--- config.mk ---
export PLATFORM = asap7
export DESIGN_NAME = run_length_detector
export DESIGN_NICKNAME = d
export VERILOG_FILES = /design/src/rtl/run_length_detector.sv
export SDC_FILE = /design/constraint.sdc
export NUM_CORES = 1
export LEC_CHECK = 0
export BUFFER_PORTS_ARGS = -buffer_cell BUFx2_ASAP7_75t_R
export CORE_UTILIZATION = 45
export CORNER = TC
export DETAILED_ROUTE_END_ITERATION = 6
export GPL_ROUTABILITY_DRIVEN = 1
export GPL_TIMING_DRIVEN = 0
export MAX_ROUTING_LAYER = M5
export PLACE_DENSITY = 0.69
export SYNTH_ARGS = -nofsm -noshare
export SYNTH_HDL_FRONTEND = slang
export SYNTH_SLANG_ARGS = --single-unit
--- constraint.sdc ---
# times in ps, capacitances in fF
create_clock -name CLK -period 580 [get_ports CLK]
set_clock_uncertainty 15 [all_clocks]
set_input_delay 116 -clock CLK [delete_from_list [all_inputs] [get_ports CLK]]
set_output_delay 116 -clock CLK [all_outputs]
set_load 1 [all_outputs]
--- src/rtl/run_length_detector.sv ---
// run_length_detector: flags runs of >= RUN_LEN identical bits on a serial line, polarity-filtered by MODE.
// Ports: CLK/RST (sync, active-high) | EN sample qualifier | W serial bit | MODE polarity filter
//        (00 ones, 01 zeros, 1x either) | S run-detected level | S_TYPE run polarity |
//        HIT one-cycle pulse when a matching run reaches RUN_LEN | RUN_CNT saturating run length.
// Optional RLD_MAXRUN_EN adds MAX_RUN/MAX_TYPE: longest run since reset and its polarity.
module run_length_detector #(
    parameter int RUN_LEN = 4,
    parameter int CNT_W = 8
) (
    input  logic             CLK,
    input  logic             RST,
    input  logic             EN,
    input  logic             W,
    input  logic [1:0]       MODE,
    output logic             S,
    output logic             S_TYPE,
    output logic             HIT,
    output logic [CNT_W-1:0] RUN_CNT
`ifdef RLD_MAXRUN_EN
    ,
    output logic [CNT_W-1:0] MAX_RUN,
    output logic             MAX_TYPE
`endif
);
    localparam logic [1:0] IDLE = 2'd0, RUN1 = 2'd1, RUN0 = 2'd2;
    localparam logic [CNT_W-1:0] CNT_MAX = '1;
    localparam logic [CNT_W-1:0] TRIG = CNT_W'(RUN_LEN);
    logic [1:0]       state;
    logic [CNT_W-1:0] cntNext;
    logic             sameRun, match;
    always_comb begin
        sameRun = (state == RUN1 && W) || (state == RUN0 && !W);
        cntNext = !sameRun ? CNT_W'(1) : (RUN_CNT == CNT_MAX ? RUN_CNT : RUN_CNT + CNT_W'(1));
        // post-update state always has polarity W, so match is judged on W directly
        match   = MODE[1] || (MODE == 2'b00 && W) || (MODE == 2'b01 && !W);
    end
    always_ff @(posedge CLK) begin
        if (RST) begin
            state   <= IDLE;
            RUN_CNT <= '0;
            S       <= 1'b0;
            S_TYPE  <= 1'b0;
            HIT     <= 1'b0;
`ifdef RLD_MAXRUN_EN
            MAX_RUN  <= '0;
            MAX_TYPE <= 1'b0;
`endif
        end else begin
            HIT <= 1'b0;
            if (EN) begin
                state   <= W ? RUN1 : RUN0;
                RUN_CNT <= cntNext;
                S_TYPE  <= W;
                S       <= match && cntNext >= TRIG;
                // RUN_CNT != TRIG blocks a refire when saturation holds the count at RUN_LEN
                HIT     <= match && cntNext == TRIG && RUN_CNT != TRIG;
`ifdef RLD_MAXRUN_EN
                if (cntNext > MAX_RUN) begin
                    MAX_RUN  <= cntNext;
                    MAX_TYPE <= W;
                end
`endif
            end
        end
    end
endmodule
# [Word level (Yosys, flattened, before mapping)]
# Cells that the tools add are included.
[totals] ff_bits=13 latch_bits=0 ramBits=0 rom_bits=0 in_bits=6 out_inout_bits=11 elab_cells=30 mem_count=0
[classes] addsub=1 multipliers=0 div=0 order_cmp=1 eq_ne=6 shift=0 n_mux=3 bitwise_logic=1 n_reduce_logical=13
[op_table] operator="$mux 8" count=2
[op_table] operator="$add 8x1->8 const B" count=1
[op_table] operator="$eq 8x3->1 const B" count=1
[op_table] operator="$eq 8x8->1 const B" count=1
[op_table] operator="$ge 8x3->1 const B" count=1
[op_table] operator="$ne 8x3->1 const B" count=1
[op_table] operator="$logic_and 1x1->1" count=7
[op_table] operator="$eq 2x1->1 const B" count=2
[op_table] operator="$logic_or 1x1->1" count=3
[op_table] operator="$eq 2x2->1 const B" count=1
[op_table] operator="$logic_not 2->1" count=1
[op_table] operator="$mux 2" count=1
[op_table] operator="$reduce_or 2->1" count=1
[op_table] operator="$logic_not 1->1" count=1
[op_table] operator="$not 1->1" count=1

# [Logic depth before layout (Yosys ltp)]
# Gate-level depths: netlist of the first run.
[depth] word_depth=7 ltp_mapped=6 ltp_nobuf=5

# [Worst setup path after synthesis of the first run]
# OpenSTA, ideal clock, no wires.
[synth_timing] path_kind="flip-flop to flip-flop" start="register RUN_CNT[3]" end="register HIT" setup_ps=20.5 t_arrival_ps=245.1 t_required_ps=544.5 path_slack_ps=299.4 path_stages_with_launch=7 path_buffers=1 period_less_slack_ps=280.6 path_cell_list="DFFHQNx1 BUFx6f OR5x1 OR4x1 OAI21x1 AO31x2 AND4x2"
[synth_via] elab_chain_len=6 word_cells_on_any_way=8 classes_between="add/sub: 1; eq/ne: 3; mux: 2; reduce/logical: 2"
[synth_rtl] item="start: declaration" line_no="18" source="output logic [CNT_W-1:0] RUN_CNT"
[synth_rtl] item="start signal: assignment" line_no="52" source="RUN_CNT <= cntNext;"
[synth_rtl] item="$add 8x1->8 / $eq 8x8->1 (equally long branches)" line_no="33" source="cntNext = !sameRun ? CNT_W'(1) : (RUN_CNT == CNT_MAX ? RUN_CNT : RUN_CNT + CNT_W'(1));"
[synth_rtl] item="$mux 8 (2 in series)" line_no="33"
[synth_rtl] item="$eq 8x3->1" line_no="56" source="HIT <= match && cntNext == TRIG && RUN_CNT != TRIG;"
[synth_rtl] item="$logic_and 1x1->1" line_no="56"
[synth_rtl] item="$logic_and 1x1->1 (*)" line_no="56"
[synth_rtl] item="end signal: assignment" line_no="43" source="HIT <= 1'b0;"
[synth_rtl] item="end signal: assignment" line_no="49" source="HIT <= 1'b0;"
[synth_rtl] item="end signal: assignment" line_no="56"
[synth_rtl] item="end: declaration" line_no="17" source="output logic HIT,"
# Mark *: on every way between the ends. The rest lies on a longest branch, timed or not.
# A chain may end at the register's enable or synchronous reset.

# [Worst setup path in the final report of the first run]
[layout_timing] start="register RUN_CNT[6]" end="output port RUN_CNT[6]"
# No word-level cell between the ends.

==> results.toml, run 1 <==
[clock_tree]
worstSkewPairLatency_ps = 42
clkTransAtPathRegs_ps = 25
cts_resized = 0
clkSinkCount = 12
h-tree-depth = 1
cts_tree = "done"
post_cts.repair.setup_buffers = 0
cts_buffers = 3
cts_root_buf = "BUFx2"
holdBufCountCts = 0
cts_buffer_depth = 2

[critical_path]
slowest_delay_ps = 77
cp_max_fo = 8
rr_endpoint = "HIT"
worstPathCellList = "INVx1 -> BUFx2"
critPathLaunch = "RUN_CNT[6]"
cp.buffers_inverters = 2
cp.depth = 2
required_ps = 449
cp_slowest_cell = "DFFHQNx1"
critical-path-top-delay-family = "flip-flops"
rrSetupSlack_ps = 295
r2r_start = "RUN_CNT[3]"
timing_worst_setup_path_type = "reg2out"
reg2regPathDepth = 6
arrival_ps = 168
worst_setup_path_start_kind = "register"
endpoint_kind = "output port"
endpoint = "RUN_CNT[6]"

[floorplan]
rows = 17
initial_core_util = 0.4863
num_io_pins = 17
fp.dieH_um = 6.909
die_w_um = 6.909
core-area_um2 = 22.31
die_area_um2 = 47.73

[routing]
remaining_drc_errors = 0
drtPass1Iterations = 2
vias = 867
avgViaCountPerCell = 6.106
dr_wl_m3_um = 102
drtIter0Drc = 22
m2_length_um = 87
finalWirelength_um = 208
wl_m4_um = 11
highest_layer = "M5"
routedWlPerCell_um = 1.465
ant_nets = 0

[cells_and_area]
area_growth_pct = 22.31
drive_above_1_share = 0.3704
final_net_count = 115
num_antenna_cells = 0

[placement]
gp_congestion = 0.5072
place_hpwl_um = 153
io_buffers = 15
pre_cts_slack_ps = 274.5

[timing]
fmaxAchievable_mhz = 3343
fin_ws_ps = 280.8
min_period_ps = 299.2
slew_violations = 0
hold_viol = 0
worstMarginPinSlew_ps = 70.44
slew_headroom = 0.7799
setup-violations-final = 0
tns_ps = 0
post-route-period-util = 0.5158
rsz0062_at_grt = "false"

[synth]
syn_nets = 95
synthFlopType = "DFFHQNx1"
synth_area_leaders = "DFFHQNx1 32%, NOR2x1 7.3%, OA211x2 6.5%, INVx1 6.0%, AOI21x1 5.4%"
ys_ff_latch = 12
synth_top_cell_by_area = "DFFHQNx1"
yosysUniqueCellTypes = 23
async_reset_ff_frac = 0
ys_warn_count = 1
ys_seq_area_frac = 0.3226
synth_top_cell_area_share = 0.3226
yosys.cell_count.top_type = "INVx1"
syn_area_um2 = 10.85
ys_top_cells_by_count = "15 x INVx1, 12 x DFFHQNx1, 9 x NOR2x1"
avgSynthCellArea_um2 = 0.1219
syn_inst = 89

[run_status]
status = "complete, no violations"

[hold_path]
min_path_type = "reg2reg"
holdPathStages = 1

[global_routing]
grt_overflow = 0
grt_pass1_vias = 808
grt_max_degree = 11
grt_util_all_layers = 0.07333
grt_pass1_wl_um = 349

[pwr]
peakVddDrop_v = 0.001328
power.density_nw_per_um2 = 3787
total_leakage_power_nw = 11.81

[flow_run]
drv_cap = 0
worst register-to-register path, stage by stage (launching register included):
cell,delay [ps]
DFFHQNx1,55
BUFx6f,24
OR5x1,58
OR4x1,50
OAI21x1,13
AO31x2,26
AND4x2,35
cell usage in the layout, fill, tap and decap left out, drive strengths merged:
cell type	instances
OR5	1
AND2	1
OR2	2
XOR2	1
AO21	5
BUF	23
AO31	1
OA211	6
INV	15
DFFHQN	12
AND3	2
AND4	3
OAI21	4
OR3	4
NOR2	9
AOI21	5
OA21	5
AOI211	3
NAND2	2
AO221	1
OR4	3
metal layers:
metal	global-route usage	up-vias
M1	-	348
M2	0.1176	469
M3	0.1125	37
M4	0.01801	13
M5	0.02627	0
M6	-	0
M7	-	-
how the worst min path moves through the flow:
stage	start	end	slack, ps
global route	RUN_CNT[0]	RUN_CNT[0]	67
floorplan	RUN_CNT[0]	RUN_CNT[0]	57
detailed placement	RUN_CNT[0]	RUN_CNT[0]	61
CTS	RUN_CNT[0]	RUN_CNT[0]	62
global placement	RUN_CNT[0]	RUN_CNT[0]	62
finish	RUN_CNT[0]	RUN_CNT[0]	62
cell type report:
class | count | area [um^2]
multi-input cells | 58 | 6.255
plain buffers | 4 | 0.4374
clock buffers | 4 | 0.3353
fillers | 146 | 9.040
inverters | 15 | 0.6561
well taps | 34 | 0.9914
flip-flops and latches | 12 | 3.499
repair buffers | 15 | 1.094
cells by family (layout without fill, tap and decap cells):
family                 Yosys count  in the layout  share of synthesized area
buffers and inverters           19             38                     0.1008
XOR/XNOR                         1              1                    0.01478
flip-flops                      12             12                     0.3226
AO/OA/AOI/OAI                   30             30                     0.3320
AND/OR/NAND/NOR                 27             27                     0.2298
flip-flops by register name (all words and copies together) (netlist names):
name,cells
HIT,1
RUN_CNT,8
S,1
state,2
metrics by stage:
stage	hold WS [ps]	total power, W	utilization	cells	area [um^2]
2_1_floorplan	56.80	0.00003234	-	89	10.85
3_3_place_gp	61.68	0.00003421	0.5797	138	12.93
3_5_place_dp	60.59	0.00003424	0.5797	138	12.93
4_1_cts	61.85	0.00005050	0.5948	142	13.27
5_1_grt	66.80	0.00005201	0.5948	142	13.27
6_report	61.66	0.00005024	0.5948	142	13.27
report_power, final:
part            total [W]  internal (W)  switching [W]
clock           0.0000170    0.00000844     0.00000858
combinational  0.00000740    0.00000333     0.00000406
sequential      0.0000258     0.0000250    0.000000829
total           0.0000502     0.0000368      0.0000135
Power figures use the tool's default switching activity.
==> run 2: changes to the inputs <==
Settings changed: PLACE_DENSITY 0.69 to 0.71.
Clock period 580 ps to 260 ps, I/O delays scaled along.
==> run 2 against run 1 <==
Compared with the run above:
- the run now ends with setup timing unresolved
- utilization is 2.6 points higher
- cell count is 4.9% higher
- worst setup slack lost 290 ps
- global-route usage barely moved
- flip-flop and latch count is the same
- first-iteration DRC count shrank 27%
- total power is 110% higher
- clock power increased by 71%
- non-clock buffer count grew 8
- critical path depth is 3 higher
- critical path type is now reg2reg
==> results.toml, run 2 (synthesized netlist as in run 1, its figures left out) <==
[run_status]
status = "complete, but fails checks"
violations = "setup timing"

[critical_path]
slowest_delay_ps = 67
critical-path-top-delay-family = "simple AND/OR/NAND/NOR gates"
timing_worst_setup_path_type = "reg2reg"
required_ps = 276
arrival_ps = 288
worst_setup_path_start_kind = "register"
cp_max_fo = 5
endpoint_kind = "register"
cp.buffers_inverters = 0
worstPathCellList = "OR5x1 -> OR4x1 -> OAI21x1 -> AO31x2 -> AND4x2"
cp_slowest_cell = "DFFHQNx1"

[global_routing]
grt_util_all_layers = 0.07370
grt_max_degree = 11
grt_pass1_wl_um = 363
grt_pass1_vias = 874
grt_overflow = 0

[clock_tree]
clkSinkCount = 12
cts_root_buf = "BUFx2"
holdBufCountCts = 0
h-tree-depth = 1
cts_tree = "done"
clkTransAtPathRegs_ps = 22
worstSkewPairLatency_ps = 40
cts_buffers = 3
cts_buffer_depth = 2

[cells_and_area]
fin_util = 0.6209
drive_above_1_share = 0.4087
area_growth_pct = 27.68
layout.cells.most_common = "BUFx2"
nFillCells = 143
num_antenna_cells = 0
largest_reg_flops = 8
final_area_um2 = 13.85
final_net_count = 123
regMostFlops = "RUN_CNT"
largestRegisters = "RUN_CNT (8), state (2)"
layout_common_cells = "20 x BUFx2, 15 x INVx1, 12 x DFFHQNx1"

[timing]
slew_violations = 0
post-route-period-util = 1.048
min_period_ps = 272.4
fmaxAchievable_mhz = 3672
worstMarginPinSlew_ps = 67.19
rsz0062_at_grt = "true"
setup-violations-final = 1
slew_headroom = 0.7900
hold_viol = 0
fin_ws_ps = -12.37

[pwr]
p_total_w = 0.0001049
total_leakage_power_nw = 13.08
peakVddDrop_v = 0.003313
power.density_nw_per_um2 = 7575

[placement]
place_hpwl_um = 153.1
pre_cts_slack_ps = -21.20
gp_congestion = 0.5459
place_area_um2 = 12.93
io_buffers = 15

[routing]
drtPass1Iterations = 2
vias = 882
ant_nets = 0
remaining_drc_errors = 0
routedWlPerCell_um = 1.409
drtIter0Drc = 16
avgViaCountPerCell = 5.919
finalWirelength_um = 210

[floorplan]
rows = 17
core-area_um2 = 22.31
initial_core_util = 0.4863
num_io_pins = 17
fp.dieH_um = 6.909
die_area_um2 = 47.73
die_w_um = 6.909

[flow_run]
drv_cap = 0

[hold_path]
min_path_type = "in2reg"
==> run 2: changes by cell type in the layout (fill, tap and decap cells not counted), sizes merged <==
cell  previous run  this run
BUF             23        30
==> run 2: timing repair <==
action / CTS / global route
resized for setup: 0 / 0
endpoints found under the setup margin: 1 / 3
cloned: 0 / 0
pin swaps: 2 / 4
setup buffers: 6 / 2
==> run 2: final timing paths <==
kind                                 start  endpoint  slack, ps  cells past startpoint
worst min-delay path                   RST         S         17                      2
worst min register to register           S         S         64                      3
worst max-delay path            RUN_CNT[2]       HIT        -12                      5
worst max register to register  RUN_CNT[2]       HIT        -12                      5
==> run 2: per-stage QoR <==
stage | setup TNS (ps) | hold slack, ps | instances
after CTS | -12.78 | 16.31 | 147
after detailed placement | -21.20 | 62.10 | 138
after global placement | -20.78 | 60.30 | 138
after floorplan | -12.50 | 56.80 | 89
final | -12.37 | 17.35 | 149
after global routing | -22.36 | 17.64 | 149
==> run 2: cell type report <==
type                       instances  area, um^2  share of cell area
buffer                             4      0.4374             0.03158
clock buffer                       3      0.2187             0.01579
inverter                          15      0.6561             0.04737
multi-input combinational         58       6.255              0.4516
sequential                        12       3.499              0.2526
tap                               34      0.9914             0.07158
timing repair buffer              23       1.793              0.1295
==> run 2: report_power, final <==
group          total [W]  switching, W  internal [W]
Combinational  0.0000187    0.00000996    0.00000874
Sequential     0.0000572    0.00000130     0.0000559
Clock          0.0000291     0.0000171     0.0000119
==> run 2: routing by layer <==
layer | routed length (um) | track usage | part of all wire
M2 | 89 | 0.1244 | 0.42
M3 | 103 | 0.1138 | 0.49
M7 | 0 | - | 0
M4 | 12 | 0.01458 | 0.057
M5 | 5 | 0.02189 | 0.024
M6 | 0 | - | 0
==> run 3: changes to the inputs <==
Settings changed: CORE_MARGIN from default to 1.
Clock period 260 ps to 230 ps, I/O delays scaled along.
==> run 3 against run 2 <==
Compared with the run above:
- the run still ends with setup timing unresolved
- design area increased by 10%
- flip-flop and latch count stayed put
- die area is the same
- clock-buffer cell count is the same
- largest cell class unchanged
- critical path depth unchanged
- worst setup slack worse by 26 ps
- combinational power is 35% higher
- non-clock buffer count up 12
- total power is 17% higher
- utilization up 6.5 points
==> results.toml, run 3 (synthesized netlist as in run 1, its figures left out) <==
[clock_tree]
cts_buffer_depth = 2
clkSinkCount = 12
cts_root_buf = "BUFx2"
h-tree-depth = 1
worstSkewPairLatency_ps = 40
cts_buffers = 3
cts_tree = "done"
holdBufCountCts = 0
clkTransAtPathRegs_ps = 21

[routing]
routedWlPerCell_um = 1.472
vias = 956
ant_nets = 0
drtIter0Drc = 14
drtPass1Iterations = 2
finalWirelength_um = 237
avgViaCountPerCell = 5.938
remaining_drc_errors = 0

[floorplan]
fp.dieH_um = 6.909
core-area_um2 = 22.31
initial_core_util = 0.4863
die_area_um2 = 47.73
die_w_um = 6.909
rows = 17
num_io_pins = 17

[cells_and_area]
fin_util = 0.6856
drive_above_1_share = 0.5118
layout_common_cells = "19 x BUFx2, 18 x BUFx3, 12 x INVx1"
stdcell_count = 161
area_growth_pct = 40.99
regMostFlops = "RUN_CNT"
final_net_count = 135
num_antenna_cells = 0
layout.cells.most_common = "BUFx2"
largest_reg_flops = 8
largestRegisters = "RUN_CNT (8), state (2)"

[global_routing]
grt_overflow = 0
grt_max_degree = 11
grt_pass1_vias = 918
grt_util_all_layers = 0.07913
grt_pass1_wl_um = 381

[timing]
setup-violations-final = 6
fmaxAchievable_mhz = 3724
post-route-period-util = 1.168
worstMarginPinSlew_ps = 69.53
fin_ws_ps = -38.55
hold_viol = 0
rsz0062_at_grt = "true"
slew_violations = 0
slew_headroom = 0.7827
min_period_ps = 268.5

[run_status]
status = "complete, but fails checks"
violations = "setup timing"

[hold_path]
min_path_type = "in2reg"

[pwr]
power.density_nw_per_um2 = 8009
total_leakage_power_nw = 16.05
peakVddDrop_v = 0.003612

[critical_path]
rrSetupSlack_ps = -39
rr_endpoint = "HIT"
reg2regPathDepth = 5
cp_max_fo = 5
critPathLaunch = "RUN_CNT[2]"
timing_worst_setup_path_type = "reg2reg"
r2r_start = "RUN_CNT[2]"
arrival_ps = 284
endpoint = "HIT"
required_ps = 246
endpoint_kind = "register"
worst_setup_path_start_kind = "register"

[placement]
dp.cells = 138
place_hpwl_um = 154.5
gp_congestion = 0.5455
io_buffers = 15

[flow_run]
drv_cap = 0
-- run 3: layout make-up --
cell class,instances,area (um^2)
Buffer,3,0.2916
Clock buffer,3,0.2187
Fill cell,134,7.013
Inverter,15,0.7290
Multi-Input combinational cell,58,6.371
Sequential cell,12,3.514
Tap cell,34,0.9914
Timing Repair Buffer,36,3.178
-- run 3: critical path, cell delays in order (launching register included) --
cell and delay, ps:
DFFHQNx1 66, OR5x1 58, OR4x1 47, OAI21x1 12, AO31x2 24, AND4x2 35
-- run 3: where the power goes --
part	switching, W	total, W	leakage (nW)	internal [W]
combinational	0.0000127	0.0000252	13.1	0.0000126
clock	0.0000193	0.0000328	0.205	0.0000135
sequential	0.00000128	0.0000644	2.71	0.0000631
-- run 3: how the worst min path moves through the flow --
stage               from          to  slack [ps]  cells past startpoint
finish               RST  RUN_CNT[6]          10                      2
global route         RST  RUN_CNT[6]          11                      2
CTS                  RST  RUN_CNT[6]          10                      2
detailed placement   RST           S          57                      2
global placement     RST           S          57                      2
floorplan            RST           S          53                      2
-- run 3: layer usage --
metal / GRT usage / part of all wire / routed length, um
M2: 0.1198 / 0.40 / 94
M3: 0.1313 / 0.51 / 120
M4: 0.01973 / 0.072 / 17
M5: 0.02277 / 0.025 / 6
M6: - / 0 / 0
M7: - / 0 / 0
-- run 3: timing repair --
action	4_1_cts	5_1_grt
endpoints found under the setup margin	5	14
pin swaps	8	7
gates cloned	0	0
gates resized for setup	8	8
setup buffers	12	10
-- run 3: stage by stage --
stage / total power, W / TNS (ps) / setup slack (ps) / instance area [um^2] / hold WS, ps
3_5_place_dp: 0.00008629 / -120.7 / -51.56 / 12.93 / 57.10
5_1_grt: 0.0001257 / -147.1 / -41.72 / 15.29 / 10.53
2_1_floorplan: 0.00008154 / -83.17 / -42.50 / 10.85 / 52.86
3_3_place_gp: 0.00008600 / -117.1 / -50.78 / 12.93 / 57.01
4_1_cts: 0.0001195 / -203.7 / -42.35 / 14.39 / 9.788
6_report: 0.0001225 / -119.6 / -38.55 / 15.29 / 10.04
